--- config.mk ---
export PLATFORM = asap7
export DESIGN_NAME = avr_tick_scheduler_flat
export DESIGN_NICKNAME = d
export VERILOG_FILES = /design/src/rtl/avr_sched_pkg.sv /design/src/rtl/avr_tick_scheduler_if.sv /design/src/rtl/avr_sched_rr_arb.sv /design/src/rtl/avr_tick_scheduler.sv /design/src/flat_wrapper.sv
export SDC_FILE = /design/constraint.sdc
export NUM_CORES = 1
export LEC_CHECK = 0
export ABC_AREA = 0
export ABC_CLOCK_PERIOD_IN_PS = 460
export BUFFER_PORTS_ARGS = -buffer_cell BUFx2_ASAP7_75t_R
export CORE_MARGIN = 1.2
export CORE_UTILIZATION = 40
export CORNER = TC
export DETAILED_ROUTE_END_ITERATION = 6
export GPL_ROUTABILITY_DRIVEN = 0
export HOLD_SLACK_MARGIN = 12.0
export PLACE_DENSITY = 0.64
export SKIP_LAST_GASP = 1
export SYNTH_ARGS = -nofsm -noshare
export SYNTH_HDL_FRONTEND = slang
export SYNTH_SLANG_ARGS = --single-unit
--- constraint.sdc ---
# times in ps, capacitances in fF
create_clock -name clk -period 460 [get_ports clk]
set_input_delay 23 -clock clk [delete_from_list [all_inputs] [get_ports clk]]
set_output_delay 23 -clock clk [all_outputs]
set_load 2 [all_outputs]
--- src/rtl/avr_sched_pkg.sv ---
// Shared types and helpers for the AVR tick scheduler: FSM states, default
// sizing constants and the round-robin index wrap.
package avr_sched_pkg;

  typedef enum logic [1:0] {
    IDLE = 2'd0,
    REQ  = 2'd1,
    WAIT = 2'd2
  } state_t;

  localparam int NUM_CORES_DEF = 4;
  localparam int DIV_W_DEF     = 8;
  localparam int TIMEOUT_DEF   = 1024;

  // Wraps idx into 0..n-1; callers never pass more than 2n-1.
  function automatic int rr_wrap(input int idx, input int n);
    return (idx >= n) ? (idx - n) : idx;
  endfunction

endpackage

--- src/rtl/avr_tick_scheduler_if.sv ---
// Bridge-side tick request channel: valid/ready handshake plus a done pulse.
interface avr_tick_scheduler_if #(
  parameter int CORE_W = 2
);
  logic              br_valid;
  logic [CORE_W-1:0] br_core;
  logic              br_ready;
  logic              br_done;

  modport master (output br_valid, output br_core, input br_ready, input br_done);
  modport slave  (input br_valid, input br_core, output br_ready, output br_done);
endinterface

--- src/rtl/avr_sched_rr_arb.sv ---
// Combinational round-robin pick: first set request at or after ptr, wrapping.
module avr_sched_rr_arb #(
  parameter int N = 4,
  parameter int W = 2
) (
  input  logic [N-1:0] req,
  input  logic [W-1:0] ptr,
  output logic [W-1:0] grant,
  output logic         valid
);
  logic [N-1:0] mask_s;
  logic [N-1:0] hi_s;
  logic [N-1:0] sel_s;

  // Prefer requests at or above the pointer; otherwise fall back to the lowest one.
  always_comb begin
    mask_s = {N{1'b0}};
    for (int i = 0; i < N; i++) begin
      mask_s[i] = (i >= int'(ptr));
    end
    hi_s  = req & mask_s;
    sel_s = (|hi_s) ? hi_s : req;
    valid = |req;
    grant = {W{1'b0}};
    for (int i = N - 1; i >= 0; i--) begin
      grant = sel_s[i] ? W'(i) : grant;
    end
  end
endmodule

--- src/rtl/avr_tick_scheduler.sv ---
// Per-core clock dividers feeding a round-robin tick issuer for a shared bridge.
// Optional WAIT-state watchdog is compiled in with `define TICK_TIMEOUT_EN.
module avr_tick_scheduler
  import avr_sched_pkg::*;
#(
  parameter int NUM_CORES = NUM_CORES_DEF,
  parameter int DIV_W     = DIV_W_DEF,
  parameter int CORE_W    = (NUM_CORES > 1) ? $clog2(NUM_CORES) : 1,
  parameter int TIMEOUT   = TIMEOUT_DEF
) (
  input  logic                       clk,
  input  logic                       rst_n,
  input  logic                       en,
  input  logic [NUM_CORES*DIV_W-1:0] div,
  input  logic [NUM_CORES-1:0]       core_en,
  avr_tick_scheduler_if.master       br,
  output logic [NUM_CORES-1:0]       pending,
  output logic [NUM_CORES-1:0]       overrun,
  input  logic [NUM_CORES-1:0]       overrun_clr,
  output logic                       busy,
  output logic [31:0]                tick_cnt,
  output logic                       timeout_err
);
  logic [DIV_W-1:0]     cnt_r [NUM_CORES];
  logic [NUM_CORES-1:0] expire_s, clr_s, pending_r, overrun_r;
  logic                 hs_s, grant_vld_s, valid_r, busy_r;
  logic [CORE_W-1:0]    ptr_r, core_r, grant_s;
  logic [31:0]          tick_cnt_r;
  state_t               state_r;
`ifdef TICK_TIMEOUT_EN
  localparam int TO_W = $clog2(TIMEOUT + 1);
  logic [TO_W-1:0]      to_cnt_r;
  logic                 timeout_err_r;
`endif

  avr_sched_rr_arb #(.N(NUM_CORES), .W(CORE_W)) u_arb (
    .req   (pending_r),
    .ptr   (ptr_r),
    .grant (grant_s),
    .valid (grant_vld_s)
  );

  // Divider expiry and handshake clear strobes per core.
  always_comb begin
    hs_s     = valid_r && br.br_ready;
    expire_s = {NUM_CORES{1'b0}};
    clr_s    = {NUM_CORES{1'b0}};
    for (int i = 0; i < NUM_CORES; i++) begin
      expire_s[i] = en && core_en[i] && (cnt_r[i] == {DIV_W{1'b0}});
      clr_s[i]    = hs_s && (core_r == CORE_W'(i));
    end
  end

  // Per-core down counters; a new divide value is only picked up on reload.
  always_ff @(posedge clk) begin
    for (int i = 0; i < NUM_CORES; i++) begin
      if (!rst_n) begin
        cnt_r[i] <= div[i*DIV_W +: DIV_W];
      end else if (en && core_en[i]) begin
        cnt_r[i] <= expire_s[i] ? div[i*DIV_W +: DIV_W] : (cnt_r[i] - DIV_W'(1'b1));
      end else begin
        cnt_r[i] <= cnt_r[i];
      end
    end
  end

  // Expiry wins over a same-cycle clear; overrun set wins over overrun_clr.
  always_ff @(posedge clk) begin
    if (!rst_n) begin
      pending_r <= {NUM_CORES{1'b0}};
      overrun_r <= {NUM_CORES{1'b0}};
    end else begin
      pending_r <= expire_s | (pending_r & ~clr_s);
      overrun_r <= (expire_s & pending_r & ~clr_s) | (overrun_r & ~overrun_clr);
    end
  end

  // Request sequencer: IDLE picks a core, REQ holds the request, WAIT awaits done.
  always_ff @(posedge clk) begin
    if (!rst_n) begin
      state_r    <= IDLE;
      valid_r    <= 1'b0;
      core_r     <= {CORE_W{1'b0}};
      ptr_r      <= {CORE_W{1'b0}};
      busy_r     <= 1'b0;
      tick_cnt_r <= 32'd0;
`ifdef TICK_TIMEOUT_EN
      to_cnt_r      <= {TO_W{1'b0}};
      timeout_err_r <= 1'b0;
`endif
    end else begin
      case (state_r)
        IDLE: begin
          if (grant_vld_s) begin
            core_r  <= grant_s;
            valid_r <= 1'b1;
            busy_r  <= 1'b1;
            state_r <= REQ;
          end else begin
            busy_r  <= 1'b0;
          end
        end
        REQ: begin
          if (br.br_ready) begin
            valid_r <= 1'b0;
            ptr_r   <= CORE_W'(rr_wrap(int'(core_r) + 1, NUM_CORES));
            state_r <= WAIT;
`ifdef TICK_TIMEOUT_EN
            to_cnt_r <= {TO_W{1'b0}};
`endif
          end else begin
            valid_r <= 1'b1;
          end
        end
        WAIT: begin
          if (br.br_done) begin
            tick_cnt_r <= tick_cnt_r + 32'd1;
            busy_r     <= 1'b0;
            state_r    <= IDLE;
          end
`ifdef TICK_TIMEOUT_EN
          else if (to_cnt_r == TO_W'(TIMEOUT - 1)) begin
            timeout_err_r <= 1'b1;
            busy_r        <= 1'b0;
            state_r       <= IDLE;
          end else begin
            to_cnt_r <= to_cnt_r + TO_W'(1'b1);
          end
`else
          else begin
            state_r <= WAIT;
          end
`endif
        end
        default: begin
          state_r <= IDLE;
          valid_r <= 1'b0;
          busy_r  <= 1'b0;
        end
      endcase
    end
  end

  assign br.br_valid = valid_r;
  assign br.br_core  = core_r;
  assign pending     = pending_r;
  assign overrun     = overrun_r;
  assign busy        = busy_r;
  assign tick_cnt    = tick_cnt_r;
`ifdef TICK_TIMEOUT_EN
  assign timeout_err = timeout_err_r;
`else
  assign timeout_err = 1'b0;
`endif

endmodule

--- src/flat_wrapper.sv ---
// flat-port wrapper written by rule: the top's interface ports become plain ports
module avr_tick_scheduler_flat import avr_sched_pkg::*;
#(
  parameter int NUM_CORES = NUM_CORES_DEF,
  parameter int DIV_W     = DIV_W_DEF,
  parameter int CORE_W    = (NUM_CORES > 1) ? $clog2(NUM_CORES) : 1,
  parameter int TIMEOUT   = TIMEOUT_DEF
)
  (clk, rst_n, en, div, core_en, pending, overrun, overrun_clr, busy, tick_cnt, timeout_err, br_br_valid, br_br_core, br_br_ready, br_br_done);
  avr_tick_scheduler_if #(.CORE_W(CORE_W)) br_i ();
  input  logic clk;
  input  logic rst_n;
  input  logic en;
  input  logic [NUM_CORES*DIV_W-1:0] div;
  input  logic [NUM_CORES-1:0] core_en;
  output logic [NUM_CORES-1:0] pending;
  output logic [NUM_CORES-1:0] overrun;
  input  logic [NUM_CORES-1:0] overrun_clr;
  output logic busy;
  output logic [31:0] tick_cnt;
  output logic timeout_err;
  output wire logic [$bits(br_i.br_valid)-1:0] br_br_valid;
  output wire logic [$bits(br_i.br_core)-1:0] br_br_core;
  input wire logic [$bits(br_i.br_ready)-1:0] br_br_ready;
  input wire logic [$bits(br_i.br_done)-1:0] br_br_done;
  assign br_br_valid = br_i.br_valid;
  assign br_br_core = br_i.br_core;
  assign br_i.br_ready = br_br_ready;
  assign br_i.br_done = br_br_done;
  avr_tick_scheduler #(.NUM_CORES(NUM_CORES), .DIV_W(DIV_W), .CORE_W(CORE_W), .TIMEOUT(TIMEOUT)) u_core (.clk(clk), .rst_n(rst_n), .en(en), .div(div), .core_en(core_en), .br(br_i), .pending(pending), .overrun(overrun), .overrun_clr(overrun_clr), .busy(busy), .tick_cnt(tick_cnt), .timeout_err(timeout_err));
endmodule
# Word level (Yosys, flattened, before mapping)
# Memories as Yosys holds them, arrays and structs flattened.
# Index checks and enable logic that the tools add are counted.
dict set report word_totals {
  output_inout_bits 45
  memories 1
  ramBits 32
  elab_cells 127
  register_bits 48
  in_bits 45
}
dict set report classes {
  eq_ne 8
  n_addsub 7
  reduce_logical 27
  magnitude_cmp 4
  bitwise 19
  muxes 53
}
# name depth width rd rd_ports_with_merged_regs write_ports line
set memory_table {}
lappend memory_table {u_core.cnt_r 4 8 4 0 4 avr_tick_scheduler.sv:24} ;# logic [DIV_W-1:0] cnt_r [NUM_CORES];
# op count
set ops {}
lappend ops {{2-to-1 mux 8 bit} 12}
lappend ops {{adder 32 x 1 -> 32 bit, second input constant} 1}
lappend ops {{zero test 8 bit} 4}
lappend ops {{subtractor 8 x 1 -> 8 bit, second input constant} 4}
lappend ops {{2-to-1 mux 1 bit} 29}
lappend ops {{bitwise AND 4 bit} 5}
lappend ops {{2-to-1 mux 2 bit} 8}
lappend ops {{logical AND 1 bit} 13}
lappend ops {{AND reduction 2 bit} 6}
lappend ops {{NOT 4 bit} 2}
lappend ops {{OR 1 bit} 8}
lappend ops {{OR 4 bit} 2}
lappend ops {{OR reduction 4 bit} 2}
lappend ops {{== test 2 bit, second input constant} 3}
lappend ops {{one-hot mux 1 bit (3 select lines)} 2}
lappend ops {{one-hot mux 2 bit (3 select lines)} 1}
lappend ops {{== test 2 x 1 -> 1 bit, second input constant} 2}
lappend ops {{greater-or-equal comparator 1 x 2 -> 1 bit, first input constant} 2}
lappend ops {{zero test 2 bit} 2}
lappend ops {{2-to-1 mux 4 bit} 1}
lappend ops {{!= test 2 bit, second input constant} 2}
lappend ops {{adder 2 x 1 -> 3 bit, second input constant} 1}
lappend ops {{greater-or-equal comparator 3 bit, second input constant} 1}
lappend ops {{greater-or-equal comparator 2 bit, first input constant} 1}
lappend ops {{other kinds (3)} 4}

# Longest topological paths before layout
# Gate-level depths: netlist (run 1).
dict set report logic_depth {
  ltp_word 8
  mapped_depth 7
  mapped_depth_nobuf 5
}

# Cells and area by module
# A second synthesis (run 1) with hierarchy kept.
dict set report unflattened {
  cells_unflattened 537
  hier_area_um2 65.275
}
# mod area_each_um2 cells_per_inst n_inst seq_area_each_um2
set by_module_without_submodules {}
lappend by_module_without_submodules {avr_tick_scheduler 63.890 522 1 23.328}
lappend by_module_without_submodules {avr_sched_rr_arb 1.385 15 1 0.000}

# Least setup slack after synthesis (run 1)
# OpenSTA, ideal clock, no wires.
dict set report synth_path {
  kind {flip-flop to flip-flop}
  from {reg u_core.tick_cnt_r[21] (netlist: u_core.tick_cnt[21])}
  to {reg u_core.tick_cnt_r[30] (netlist: u_core.tick_cnt[30])}
  slack_ps 159.6
  synth_period_minus_slack_ps 300.4
  required_time_ps 439.8
  path_stages_with_launch 6
  t_arrival_ps 280.3
  setup_time_ps 20.2
  n_path_buf 0
  path_cell_list {DFFHQNx1 -> OR4x1 -> OR4x1 -> OR5x1 -> OAI21x1 -> AND3x2}
}
dict set report synth_between {
  elab_chain_cells 1
}
# element line
set synth_lines {}
lappend synth_lines {{start: declaration} avr_tick_scheduler.sv:28} ;# logic [31:0] tick_cnt_r;
lappend synth_lines {{start signal: assignment} avr_tick_scheduler.sv:117} ;# tick_cnt_r <= tick_cnt_r + 32'd1;
lappend synth_lines {{adder 32 x 1 -> 32 bit} avr_tick_scheduler.sv:117}
# Every way passes these cells.
# A chain may end at the register's enable or synchronous reset.

# Worst setup path after layout (run 1)
dict set report layout_path {
  from {reg u_core.state_r[0]}
  to {reg u_core.tick_cnt_r[29] (netlist: u_core.tick_cnt[29])}
}
dict set report layout_between {
  elab_chain_cells 2
}
# element line
set layout_lines {}
lappend layout_lines {{start: declaration} avr_tick_scheduler.sv:29} ;# state_t state_r;
lappend layout_lines {{start signal: assignment} avr_tick_scheduler.sv:81} ;# state_r <= IDLE;
lappend layout_lines {{start signal: assignment} avr_tick_scheduler.sv:98} ;# state_r <= REQ;
lappend layout_lines {{start signal: assignment} avr_tick_scheduler.sv:107} ;# state_r <= WAIT;
lappend layout_lines {{== test 2 bit} avr_tick_scheduler.sv:92} ;# case (state_r)
lappend layout_lines {{AND reduction 2 bit (no line)} -}
# Every way passes these cells.

==> tab_implementation.tex, run 1 <==
\begin{tabular}{lr}
\hline
Metric & Value \\
\hline
\multicolumn{2}{l}{\textbf{Final layout}} \\
Post-route cell area & around 80 um\^{}2 \\
Number of diodes & 0 \\
Number of fill cells in the layout & 881 \\
Share of layout cells above drive strength 1 & 38.4\% \\
Growth of design area from synthesis to finish & 24.4\% \\
Final Core Density & 51.4\% \\
Net count of the finished layout & $\sim$740 \\
\multicolumn{2}{l}{\textbf{Hold path}} \\
Hold\_sp & core\_en[3] \\
End of the worst hold path & u\_core.cnt\_r[3][3] \\
Hold-critical path depth & 5 \\
Type of the worst min-delay path & in -> reg \\
\multicolumn{2}{l}{\textbf{Global route}} \\
M3 Track Usage GR & around 14\% \\
Remaining global-route overflow & 0 \\
Overall global routing resource usage & 7.26\% \\
M4 capacity usage during global routing & 2.33\% \\
Grt peak-use layer & M2 \\
Number of global-route vias before repair & 5047 \\
M2 track demand over resource & roughly 16\% \\
Largest net degree at the start of global routing & 30 \\
Wire length of the first global-routing pass & 2200 um \\
\multicolumn{2}{l}{\textbf{Flow run}} \\
Max-capacitance violation count & 0 \\
\multicolumn{2}{l}{\textbf{Worst setup path}} \\
CP Class & reg -> reg \\
Required time of the worst setup path & around 520 ps \\
Logic depth of the worst register-to-register path & 5 \\
CP most frequent cell & OR5x1 \\
Family of cells with the greatest summed delay on the critical path & simple AND/OR/NAND/NOR gates \\
Standard cell with the maximum stage delay on the critical path & OR4x1 \\
Maximum cell stage delay along the critical path & 84 ps \\
Worst reg2reg path startpoint & u\_core.state\_r[0] \\
Worst r2r dst & u\_core.tick\_cnt[29] \\
Highest net fanout along the worst path & 14 \\
Type of destination of the critical path & flop \\
Critical path buffers and inverters & 1 \\
Setup slack of the most critical reg-to-reg path & 116 ps \\
Arr. time, crit path & 407 ps \\
Worst setup SP type & flop \\
Crit path from & u\_core.state\_r[0] \\
Critical path, cell by cell & INVx2 > OR5x1 > OR4x1 > OR5x1 > AND3x1 \\
\multicolumn{2}{l}{\textbf{Timing}} \\
Final setup violation count & 0 \\
Number of hold violations in the final report & 0 \\
Final period utilization & between 70 and 80\% \\
Tightest Pin Transition & around 120 ps \\
Sum of negative setup slack & 0 ps \\
Post-layout minimum cycle time & about 340 ps \\
Headroom to the max-slew limit & roughly 63\% \\
RSZ-0062 raised after global routing & false \\
FMAX & $\sim$2.9 GHz \\
Worst clock skew on the final layout & about 4.3 ps \\
Pins over their slew limit & 0 \\
\multicolumn{2}{l}{\textbf{Route}} \\
Number of DRC markers in iteration 0 & between 150 and 200 \\
First-pass iteration count of the detailed router & 3 \\
Average wire per standard cell & 1.74 um \\
Remaining antenna violation count after routing & 0 \\
Ratio of routed vias to standard cells & about 6.8 \\
Routed vias & 5341 \\
Final routed DRC violation total & 0 \\
Final WL & $\sim$1400 um \\
\multicolumn{2}{l}{\textbf{Yosys}} \\
Total number of yosys warnings & 1 \\
FF+latch count, synth & 80 \\
Sequential element share of the synthesized area & $\sim$36\% \\
Cell count after synthesis & $\sim$530 \\
Area of the mapped netlist & around 65 um\^{}2 \\
Syn\_area\_per\_cell & 0.122 um\^{}2 \\
Library cells used by synthesis & 36 \\
Syn Nets & approximately 580 \\
\multicolumn{2}{l}{\textbf{Clock tree}} \\
Number of H-tree levels & 3 \\
TritonCTS clock tree & built \\
Maximum root-to-sink buffer count & 2 \\
CTS root buf & BUFx4 \\
CTS resizes & 0 \\
Number of clock sinks & 80 \\
Num CTS Buffers & 9 \\
Source-to-sink clock delay at the later pin of the worst-skew pair & roughly 66 ps \\
Reg clk slew, reported paths & approximately 26 ps \\
\multicolumn{2}{l}{\textbf{Power and ir drop}} \\
Clock network fraction of total power & 36.2\% \\
Reported leakage power & about 70 nW \\
Part of the total power dissipated in sequential elements & $\sim$49\% \\
Internal cell power & $\sim$0.35 mW \\
Power consumption & between 0.4 and 0.5 mW \\
Pwr per Cell Area & around 6000 mW/mm\^{}2 \\
Combinational cell fraction of total power & $\sim$15\% \\
Net switching power & $\sim$0.13 mW \\
Peak ir drop on the vdd network & 1680 uV \\
Switching part of the total & 26.6\% \\
\multicolumn{2}{l}{\textbf{Die}} \\
Floorplan row count & 46 \\
Die Footprint & around 230 um\^{}2 \\
Height of the die & 15.1 um \\
Width of the chip & $\sim$15 um \\
Top-level port count & 90 \\
Effective utilization at floorplan & slightly above 40\% \\
Core area & around 160 um\^{}2 \\
\multicolumn{2}{l}{\textbf{Placed design}} \\
I/O Buffers & 88 \\
Hpwl dp & between 1000 and 1500 um \\
Dpl cell area & 72.6 um\^{}2 \\
\multicolumn{2}{l}{\textbf{Run status}} \\
Status & completed \\
\hline
\end{tabular}
synth_stat cells:
cell type / count / area (um^2)
OAI22x1: 2 / 0.292
NAND2x1: 34 / 2.97
XNOR2x2: 13 / 2.08
OAI21x1: 18 / 2.10
AND3x2: 2 / 0.204
XOR2x2: 1 / 0.160
AOI221x1: 2 / 0.408
AND4x1: 16 / 1.63
OR3x1: 35 / 3.06
NAND3x1: 5 / 0.802
NOR3x1: 1 / 0.160
DFFHQNx1: 80 / 23.3
NOR2x1: 14 / 1.22
BUFx2: 19 / 1.39
INVx1: 78 / 3.41
AND5x1: 9 / 1.05
AO21x1: 27 / 2.36
AO22x1: 1 / 0.131
AO32x1: 9 / 1.05
AOI211x1: 4 / 0.700
INVx2: 1 / 0.0583
AOI21x1: 9 / 1.05
OA211x2: 15 / 1.75
AO31x2: 2 / 0.467
BUFx6f: 1 / 0.146
AO221x1: 1 / 0.146
OA21x2: 11 / 1.12
AOI22x1: 4 / 0.583
OR4x1: 23 / 2.35
AND3x1: 44 / 3.85
OR2x2: 8 / 0.700
AND2x2: 27 / 2.36
OR5x1: 11 / 1.28
TIELOx1: 1 / 0.0437
BUFx3: 1 / 0.0875
OA22x2: 2 / 0.292
power groups by stage:
| stage | sequential (mW) | combinational (mW) | clock, mW |
|---|---|---|---|
| 2_1_floorplan | 0.241 | 0.0497 | 0 |
| 3_3_place_gp | 0.245 | 0.0569 | 0 |
| 3_5_place_dp | 0.245 | 0.0576 | 0 |
| 4_1_cts | 0.237 | 0.0700 | 0.177 |
| 5_1_grt | 0.238 | 0.0743 | 0.183 |
| 6_report | 0.237 | 0.0705 | 0.174 |
per-stage QoR:
| stage | worst slack (ps) | cells | hold WS (ps) |
|---|---|---|---|
| after floorplan | 160 | 531 | 28.9 |
| after global placement | 127 | 693 | 48.1 |
| after detailed placement | 124 | 693 | 48.1 |
| after CTS | 120 | 785 | 12.2 |
| after global routing | 107 | 787 | 12.2 |
| final | 116 | 787 | 15.2 |
layer usage:
metal | routed length [um] | vias to the layer above
M7 | 0 | -
M6 | 0 | 0
M5 | 50 | 0
M4 | 101 | 61
M3 | 667 | 260
M2 | 552 | 2822
M1 | - | 2198
worst max-delay path by stage:
stage	to	slack [ps]	cells after the start
finish	u_core.tick_cnt[29]	116	5
global route	u_core.tick_cnt[29]	107	5
CTS	u_core.tick_cnt[29]	120	5
detailed placement	u_core.tick_cnt[29]	124	5
global placement	u_core.tick_cnt[29]	127	5
floorplan	u_core.tick_cnt[30]	160	5
timing repair:
item | in CTS | in global routing
setup buffers | 0 | 0
hold buffers | 76 | 2
endpoints found under the hold margin | 40 | 2
cells in the final DEF, fill, tap and decap left out, types with 9 or more instances in the layout:
| master | n |
|---|---|
| BUFx2 | 166 |
| DFFHQNx1 | 80 |
| INVx1 | 78 |
| AND3x1 | 44 |
| OR3x1 | 35 |
| NAND2x1 | 34 |
| AO21x1 | 27 |
| AND2x2 | 27 |
| OR4x1 | 23 |
| OAI21x1 | 18 |
| AND4x1 | 16 |
| OA211x2 | 15 |
| NOR2x1 | 14 |
| XNOR2x2 | 13 |
| OA21x2 | 11 |
| OR5x1 | 11 |
| AOI21x1 | 9 |
| AND5x1 | 9 |
| AO32x1 | 9 |
| BUFx4 | 9 |
area by class of cell:
type / count / area (um^2) / share of cell area, %
Sequential cell: 80 / 23.3 / 28.9
Clock inverter: 3 / 0.292 / 0.362
Timing Repair Buffer: 169 / 12.4 / 15.3
Tie cell: 1 / 0.0437 / 0.0542
Tap cell: 92 / 2.68 / 3.33
Multi-Input combinational cell: 350 / 36.3 / 45.1
Clock buffer: 13 / 2.11 / 2.62
Inverter: 79 / 3.47 / 4.30
cells by family after synthesis:
family,Yosys count,share of synthesized area (%)
simple gates,229,33.4
compound gates,107,19.2
buf+inv,100,7.85
flops,80,36.0
xor+xnor,14,3.46
other cells,1,0.0675
tightest hold or removal path, cell delays in order:
cell,delay [ps]
BUFx2,20
AND3x1,18
INVx1,7
AO32x1,21
INVx1,7
sequential cells by signal, indices dropped and copies added (netlist names):
signal	cells
u_core.cnt_r	32
u_core.tick_cnt	32
u_core.overrun	4
u_core.pending	4
u_core.br.br_core	2
u_core.ptr_r	2
u_core.state_r	2
u_core.br.br_valid	1
u_core.busy	1
Power figures use the tool's default switching activity.
==> inputs of run 2 (changes only) <==
ABC_CLOCK_PERIOD_IN_PS = 321   (was 460)
clock period = 321 ps   (was 460 ps; I/O delays follow)
==> run 2 against run 1 <==
First-iteration DRC count shrank 38%; critical path type unchanged; via count is 3.3% higher; clock power grew 10%; count of clock-buffer cells in the layout stayed put; global-route usage increased by 0.26 points; sequential cell count stayed put; design area is 2.7% higher; hold slack better by 0.70 ps; register-to-register slack worse by 95 ps; clock skew rose by 0.21 ps; combinational power up 55%; highest routed layer unchanged; power is 33% higher.
==> tab_implementation.tex, run 2 (synthesis results as in run 1) <==
\begin{tabular}{lr}
\hline
Metric & Value \\
\hline
\multicolumn{2}{l}{\textbf{Route}} \\
Routed vias & 5518 (was 5341) \\
Remaining antenna violation count after routing & 0 (unchanged) \\
Ratio of routed vias to standard cells & 6.71 (was 6.79) \\
Final routed DRC violation total & 0 (unchanged) \\
Number of DRC markers in iteration 0 & 95 (was 153) \\
Final WL & 1410 um (was 1370 um) \\
First-pass iteration count of the detailed router & 4 (was 3) \\
Average wire per standard cell & 1.71 um (was 1.74 um) \\
\multicolumn{2}{l}{\textbf{Clock tree}} \\
CTS resizes & 0 (unchanged) \\
TritonCTS clock tree & built (unchanged) \\
CTS root buf & BUFx4 (unchanged) \\
Num CTS Buffers & 9 (unchanged) \\
Source-to-sink clock delay at the later pin of the worst-skew pair & 65 ps (was 66 ps) \\
Number of clock sinks & 80 (unchanged) \\
Reg clk slew, reported paths & 26 ps (about the same) \\
Maximum root-to-sink buffer count & 2 (unchanged) \\
Number of H-tree levels & 3 (unchanged) \\
\multicolumn{2}{l}{\textbf{Final layout}} \\
Net count of the finished layout & 770 (was 735) \\
Share of layout cells above drive strength 1 & 41.4\% (was 38.4\%) \\
Post-route cell area & 82.8 um\^{}2 (was 80.6 um\^{}2) \\
Number of fill cells in the layout & 885 (was 881) \\
Growth of design area from synthesis to finish & 27.7\% (was 24.4\%) \\
Number of diodes & 0 (unchanged) \\
Storage cell area & 23.3 um\^{}2 (unchanged) \\
Finished Layout Cells & 822 (was 787) \\
Final Core Density & 52.7\% (was 51.4\%) \\
Commonest non-fill, non-tap cell in the layout & BUFx2 (unchanged) \\
Area of combinational cells with multiple inputs & 36.3 um\^{}2 (unchanged) \\
Highest-count cells in the layout ignoring fill and taps & BUFx2 (183), DFFHQNx1 (80), INVx1 (78) (was BUFx2 (166), DFFHQNx1 (80), INVx1 (78)) \\
\multicolumn{2}{l}{\textbf{Die}} \\
Die Footprint & 229 um\^{}2 (unchanged) \\
Height of the die & 15.1 um (unchanged) \\
Width of the chip & 15.1 um (unchanged) \\
Top-level port count & 90 (unchanged) \\
Core area & 157 um\^{}2 (unchanged) \\
Floorplan row count & 46 (unchanged) \\
Effective utilization at floorplan & 41.3\% (unchanged) \\
\multicolumn{2}{l}{\textbf{Global route}} \\
Largest net degree at the start of global routing & 30 (unchanged) \\
Number of global-route vias before repair & 5297 (was 5047) \\
Remaining global-route overflow & 0 (unchanged) \\
Overall global routing resource usage & 7.52\% (was 7.26\%) \\
Wire length of the first global-routing pass & 2300 um (was 2200 um) \\
\multicolumn{2}{l}{\textbf{Placed design}} \\
Number of placed cells counting well taps & 711 (was 693) \\
Setup slack at placement & 24.6 ps (was 124 ps) \\
I/O Buffers & 88 (unchanged) \\
Hpwl dp & 1040 um (was 1010 um) \\
Dpl cell area & 74.1 um\^{}2 (was 72.6 um\^{}2) \\
\multicolumn{2}{l}{\textbf{Worst setup path}} \\
Crit path from & u\_core.tick\_cnt[1] (was u\_core.state\_r[0]) \\
Worst reg2reg path startpoint & u\_core.tick\_cnt[1] (was u\_core.state\_r[0]) \\
Type of destination of the critical path & flop (unchanged) \\
CP Class & reg -> reg (unchanged) \\
Arr. time, crit path & 361 ps (was 407 ps) \\
Required time of the worst setup path & 382 ps (was 523 ps) \\
CP most frequent cell & OR4x1 (was OR5x1) \\
Highest net fanout along the worst path & 14 (unchanged) \\
Maximum cell stage delay along the critical path & 84 ps (about the same) \\
Family of cells with the greatest summed delay on the critical path & simple AND/OR/NAND/NOR gates (unchanged) \\
CP Depth & 5 (unchanged) \\
Standard cell with the maximum stage delay on the critical path & OR5x1 (was OR4x1) \\
Critical path, cell by cell & OR5x1 > OR4x1 > BUFx3 > OR4x1 > AND3x1 (was INVx2 > OR5x1 > OR4x1 > OR5x1 > AND3x1) \\
Logic depth of the worst register-to-register path & 5 (unchanged) \\
Critical path buffers and inverters & 1 (unchanged) \\
Setup slack of the most critical reg-to-reg path & 21 ps (was 116 ps) \\
Worst r2r dst & u\_core.tick\_cnt[24] (was u\_core.tick\_cnt[29]) \\
Worst setup SP type & flop (unchanged) \\
\multicolumn{2}{l}{\textbf{Hold path}} \\
Type of the worst min-delay path & in -> reg (unchanged) \\
Hold\_sp & div[14] (was core\_en[3]) \\
End of the worst hold path & u\_core.cnt\_r[1][6] (was u\_core.cnt\_r[3][3]) \\
Hold-critical path depth & 5 (unchanged) \\
\multicolumn{2}{l}{\textbf{Power and ir drop}} \\
Part of the total power dissipated in sequential elements & 52.9\% (was 49.2\%) \\
Internal cell power & 0.460 mW (was 0.353 mW) \\
Clock network fraction of total power & 30.0\% (was 36.2\%) \\
Pwr per Cell Area & 7720 mW/mm\^{}2 (was 5970 mW/mm\^{}2) \\
Combinational cell fraction of total power & 17.1\% (was 14.6\%) \\
Power consumption & 0.639 mW (was 0.482 mW) \\
Net switching power & 0.179 mW (was 0.128 mW) \\
Reported leakage power & 75.6 nW (was 72.1 nW) \\
Switching part of the total & 27.9\% (was 26.6\%) \\
Peak ir drop on the vdd network & 2100 uV (was 1680 uV) \\
\multicolumn{2}{l}{\textbf{Timing}} \\
Final Hold Slack & 15.9 ps (was 15.2 ps) \\
Post-layout minimum cycle time & 300 ps (was 344 ps) \\
FMAX & 3.33 GHz (was 2.91 GHz) \\
Tightest Pin Transition & 132 ps (was 118 ps) \\
Worst clock skew on the final layout & 4.54 ps (was 4.34 ps) \\
Final period utilization & 93.4\% (was 74.7\%) \\
RSZ-0062 raised after global routing & false (unchanged) \\
Pins over their slew limit & 0 (unchanged) \\
Sum of negative setup slack & 0 ps (unchanged) \\
Final setup violation count & 0 (unchanged) \\
Headroom to the max-slew limit & 58.7\% (was 63.2\%) \\
Final Worst Setup Slack & 21.1 ps (was 116 ps) \\
Number of hold violations in the final report & 0 (unchanged) \\
\multicolumn{2}{l}{\textbf{Run status}} \\
Status & completed (unchanged) \\
\multicolumn{2}{l}{\textbf{Flow run}} \\
Max-capacitance violation count & 0 (unchanged) \\
\hline
\end{tabular}
run 2: cell count changes in the layout (fill, tap and decap cells not counted):
| cell | delta |
|---|---|
| INVx3 | +1 |
| BUFx24 | -2 |
| INVx5 | -1 |
| BUFx2 | +17 |
| BUFx4f | +2 |
| BUFx3 | +18 |
run 2: power groups by stage:
stage | clock, mW | combinational, mW | sequential, mW
2_1_floorplan | 0 | 0.0711 | 0.345
3_3_place_gp | 0 | 0.0847 | 0.349
3_5_place_dp | 0 | 0.0858 | 0.350
4_1_cts | 0.196 | 0.108 | 0.338
5_1_grt | 0.205 | 0.115 | 0.340
6_report | 0.192 | 0.109 | 0.338
run 2: final cells by class:
| cell class | count | share of cell area, % |
|---|---|---|
| Tie cell | 1 | 0.0528 |
| Timing Repair Buffer | 204 | 18.3 |
| Multi-Input combinational cell | 350 | 43.9 |
| Clock buffer | 13 | 1.78 |
| Tap cell | 92 | 3.24 |
| Clock inverter | 3 | 0.317 |
| Inverter | 79 | 4.19 |
| Sequential cell | 80 | 28.2 |
run 2: routing by layer:
layer / global-route usage [%] / wire length [um] / vias up
M7: 0 / 0 / -
M6: 0 / 0 / 0
M5: 2.77 / 52 / 0
M4: 2.19 / 106 / 56
M3: 15.3 / 688 / 276
M2: 16.3 / 560 / 2918
M1: - / - / 2268
run 2: worst max-delay path by stage:
| stage | end | slack [ps] |
|---|---|---|
| after floorplan | u_core.tick_cnt[30] | 21 |
| after global placement | u_core.tick_cnt[24] | 31 |
| after detailed placement | u_core.tick_cnt[30] | 25 |
| after CTS | u_core.tick_cnt[24] | 22 |
| after global routing | u_core.tick_cnt[24] | 12 |
| final | u_core.tick_cnt[24] | 21 |
run 2: repair_timing:
item	in CTS	in global routing
hold endpoints to repair	40	4
hold buffers	91	4
setup buffers	0	0
run 2: worst reg2reg max path, stage delays in order, from the launching register on:
cell and delay (ps):
DFFHQNx1 66, OR5x1 85, OR4x1 57, BUFx3 32, OR4x1 41, AND3x1 18
==> inputs of run 3 (changes only) <==
CTS_BUF_LIST = BUFx4_ASAP7_75t_R   (was unset)
==> run 3 against run 2 <==
Clock power fell by 14%; largest cell class unchanged; global-route usage increased by 0.065 points; worst setup slack better by 0.12 ps; sequential power about the same; die area stayed put; highest routed layer unchanged; sequential share of layout area is 0.085 points higher; utilization is 0.16 points lower; count of clock-buffer cells in the layout down 4; fmax hardly changed; via count up 0.13%; hold slack worse by 0.77 ps.
==> tab_implementation.tex, run 3 (synthesis results as in run 1) <==
\begin{tabular}{lr}
\hline
Metric & Value \\
\hline
\multicolumn{2}{l}{\textbf{Run status}} \\
Status & completed (unchanged) \\
\multicolumn{2}{l}{\textbf{Placed design}} \\
Hpwl dp & 1040 um (unchanged) \\
Setup slack at placement & 24.6 ps (unchanged) \\
I/O Buffers & 88 (unchanged) \\
Number of placed cells counting well taps & 711 (unchanged) \\
\multicolumn{2}{l}{\textbf{Timing}} \\
Final setup violation count & 0 (unchanged) \\
Final Hold Slack & 15.1 ps (was 15.9 ps) \\
Tightest Pin Transition & 134 ps (was 132 ps) \\
Worst clock skew on the final layout & 4.56 ps (was 4.54 ps) \\
Pins over their slew limit & 0 (unchanged) \\
Number of hold violations in the final report & 0 (unchanged) \\
Final Worst Setup Slack & 21.2 ps (was 21.1 ps) \\
RSZ-0062 raised after global routing & false (unchanged) \\
FMAX & 3.34 GHz (was 3.33 GHz) \\
Post-layout minimum cycle time & 300 ps (about the same) \\
Final period utilization & 93.4\% (about the same) \\
Headroom to the max-slew limit & 58.2\% (was 58.7\%) \\
Sum of negative setup slack & 0 ps (unchanged) \\
\multicolumn{2}{l}{\textbf{Worst setup path}} \\
Standard cell with the maximum stage delay on the critical path & OR5x1 (unchanged) \\
Highest net fanout along the worst path & 14 (unchanged) \\
Worst setup SP type & flop (unchanged) \\
Type of destination of the critical path & flop (unchanged) \\
CP most frequent cell & OR4x1 (unchanged) \\
Maximum cell stage delay along the critical path & 84 ps (about the same) \\
Arr. time, crit path & 361 ps (about the same) \\
Family of cells with the greatest summed delay on the critical path & simple AND/OR/NAND/NOR gates (unchanged) \\
Required time of the worst setup path & 382 ps (about the same) \\
CP Class & reg -> reg (unchanged) \\
Critical path, cell by cell & OR5x1 > OR4x1 > BUFx3 > OR4x1 > AND3x1 (unchanged) \\
Critical path buffers and inverters & 1 (unchanged) \\
\multicolumn{2}{l}{\textbf{Power and ir drop}} \\
Reported leakage power & 75.2 nW (was 75.6 nW) \\
Pwr per Cell Area & 7450 mW/mm\^{}2 (was 7720 mW/mm\^{}2) \\
Power consumption & 0.615 mW (was 0.639 mW) \\
Peak ir drop on the vdd network & 1980 uV (was 2100 uV) \\
\multicolumn{2}{l}{\textbf{Clock tree}} \\
Maximum root-to-sink buffer count & 2 (unchanged) \\
CTS root buf & BUFx4 (unchanged) \\
Num CTS Buffers & 9 (unchanged) \\
Post-CTS Setup Bufs & 0 (unchanged) \\
TritonCTS clock tree & built (unchanged) \\
Reg clk slew, reported paths & 26 ps (about the same) \\
Number of H-tree levels & 3 (unchanged) \\
Number of clock sinks & 80 (unchanged) \\
Source-to-sink clock delay at the later pin of the worst-skew pair & 65 ps (about the same) \\
\multicolumn{2}{l}{\textbf{Global route}} \\
Wire length of the first global-routing pass & 2320 um (was 2300 um) \\
Grt peak-use layer & M2 (unchanged) \\
Largest net degree at the start of global routing & 30 (unchanged) \\
Overall global routing resource usage & 7.59\% (was 7.52\%) \\
M4 capacity usage during global routing & 2.19\% (unchanged) \\
Number of global-route vias before repair & 5324 (was 5297) \\
M2 track demand over resource & 16.4\% (was 16.3\%) \\
Remaining global-route overflow & 0 (unchanged) \\
M3 Track Usage GR & 15.4\% (was 15.3\%) \\
\multicolumn{2}{l}{\textbf{Die}} \\
Core area & 157 um\^{}2 (unchanged) \\
Width of the chip & 15.1 um (unchanged) \\
Top-level port count & 90 (unchanged) \\
Height of the die & 15.1 um (unchanged) \\
Die Footprint & 229 um\^{}2 (unchanged) \\
Effective utilization at floorplan & 41.3\% (unchanged) \\
Floorplan row count & 46 (unchanged) \\
\multicolumn{2}{l}{\textbf{Route}} \\
Ratio of routed vias to standard cells & 6.71 (about the same) \\
Final routed DRC violation total & 0 (unchanged) \\
Routed vias & 5525 (was 5518) \\
Final WL & 1410 um (about the same) \\
Remaining antenna violation count after routing & 0 (unchanged) \\
Average wire per standard cell & 1.72 um (was 1.71 um) \\
Number of DRC markers in iteration 0 & 113 (was 95) \\
First-pass iteration count of the detailed router & 3 (was 4) \\
\multicolumn{2}{l}{\textbf{Final layout}} \\
Finished Layout Cells & 823 (was 822) \\
Number of diodes & 0 (unchanged) \\
Share of layout cells above drive strength 1 & 41.5\% (was 41.4\%) \\
Highest-count cells in the layout ignoring fill and taps & BUFx2 (184), DFFHQNx1 (80), INVx1 (78) (was BUFx2 (183), DFFHQNx1 (80), INVx1 (78)) \\
Commonest non-fill, non-tap cell in the layout & BUFx2 (unchanged) \\
Net count of the finished layout & 771 (was 770) \\
Growth of design area from synthesis to finish & 27.4\% (was 27.7\%) \\
\multicolumn{2}{l}{\textbf{Flow run}} \\
Max-capacitance violation count & 0 (unchanged) \\
\multicolumn{2}{l}{\textbf{Hold path}} \\
Type of the worst min-delay path & in -> reg (unchanged) \\
\hline
\end{tabular}
run 3: changes by cell type in the layout (fill, tap and decap cells not counted):
cell | previous run | this run
BUFx10 | 1 | 0
BUFx2 | 183 | 184
BUFx4f | 3 | 0
INVx2 | 1 | 5
run 3: what timing repair did:
action                                 4_1_cts  5_1_grt
gates resized for setup                      0        0
endpoints found under the hold margin       40        2
hold buffers                                94        2
run 3: report_power, final:
| part | internal [mW] | leakage (nW) | switching [mW] |
|---|---|---|---|
| sequential | 0.314 | 17.8 | 0.0236 |
| combinational | 0.0615 | 55.8 | 0.0489 |
| clock | 0.0585 | 1.59 | 0.108 |
| total | 0.434 | 75.2 | 0.180 |
run 3: area by class of cell:
| cell class | instances | area, um^2 |
|---|---|---|
| Timing Repair Buffer | 205 | 15.3 |
| Inverter | 79 | 3.47 |
| Clock inverter | 7 | 0.496 |
| Sequential cell | 80 | 23.3 |
| Tap cell | 92 | 2.68 |
| Tie cell | 1 | 0.0437 |
| Fill cell | 891 | 74.4 |
| Multi-Input combinational cell | 350 | 36.3 |
| Clock buffer | 9 | 0.919 |
run 3: worst reg2reg max path: stages, from the launching register on:
cell and delay, ps:
DFFHQNx1 66, OR5x1 85, OR4x1 57, BUFx3 32
OR4x1 41, AND3x1 18
run 3: worst paths after layout:
path	start	end	slack (ps)	cells past startpoint
setup / recovery	u_core.tick_cnt[1]	u_core.tick_cnt[24]	21	5
hold / removal	div[30]	u_core.cnt_r[3][6]	15	5
setup reg to reg	u_core.tick_cnt[1]	u_core.tick_cnt[24]	21	5
hold reg to reg	u_core.cnt_r[0][2]	u_core.cnt_r[0][2]	63	1
run 3: routing by layer:
layer  share of wire [%]  wire [um]
M2                    40        561
M3                    49        693
M4                   7.5        106
M5                   3.7         53
M6                     0          0
M7                     0          0
run 3: per-stage QoR:
| step | utilization, % | area [um^2] |
|---|---|---|
| after detailed placement | 47.2 | 74.1 |
| after CTS | 52.5 | 82.4 |
| after global routing | 52.6 | 82.5 |
| after global placement | 47.2 | 74.1 |
| after floorplan | - | 64.8 |
| final | 52.6 | 82.5 |
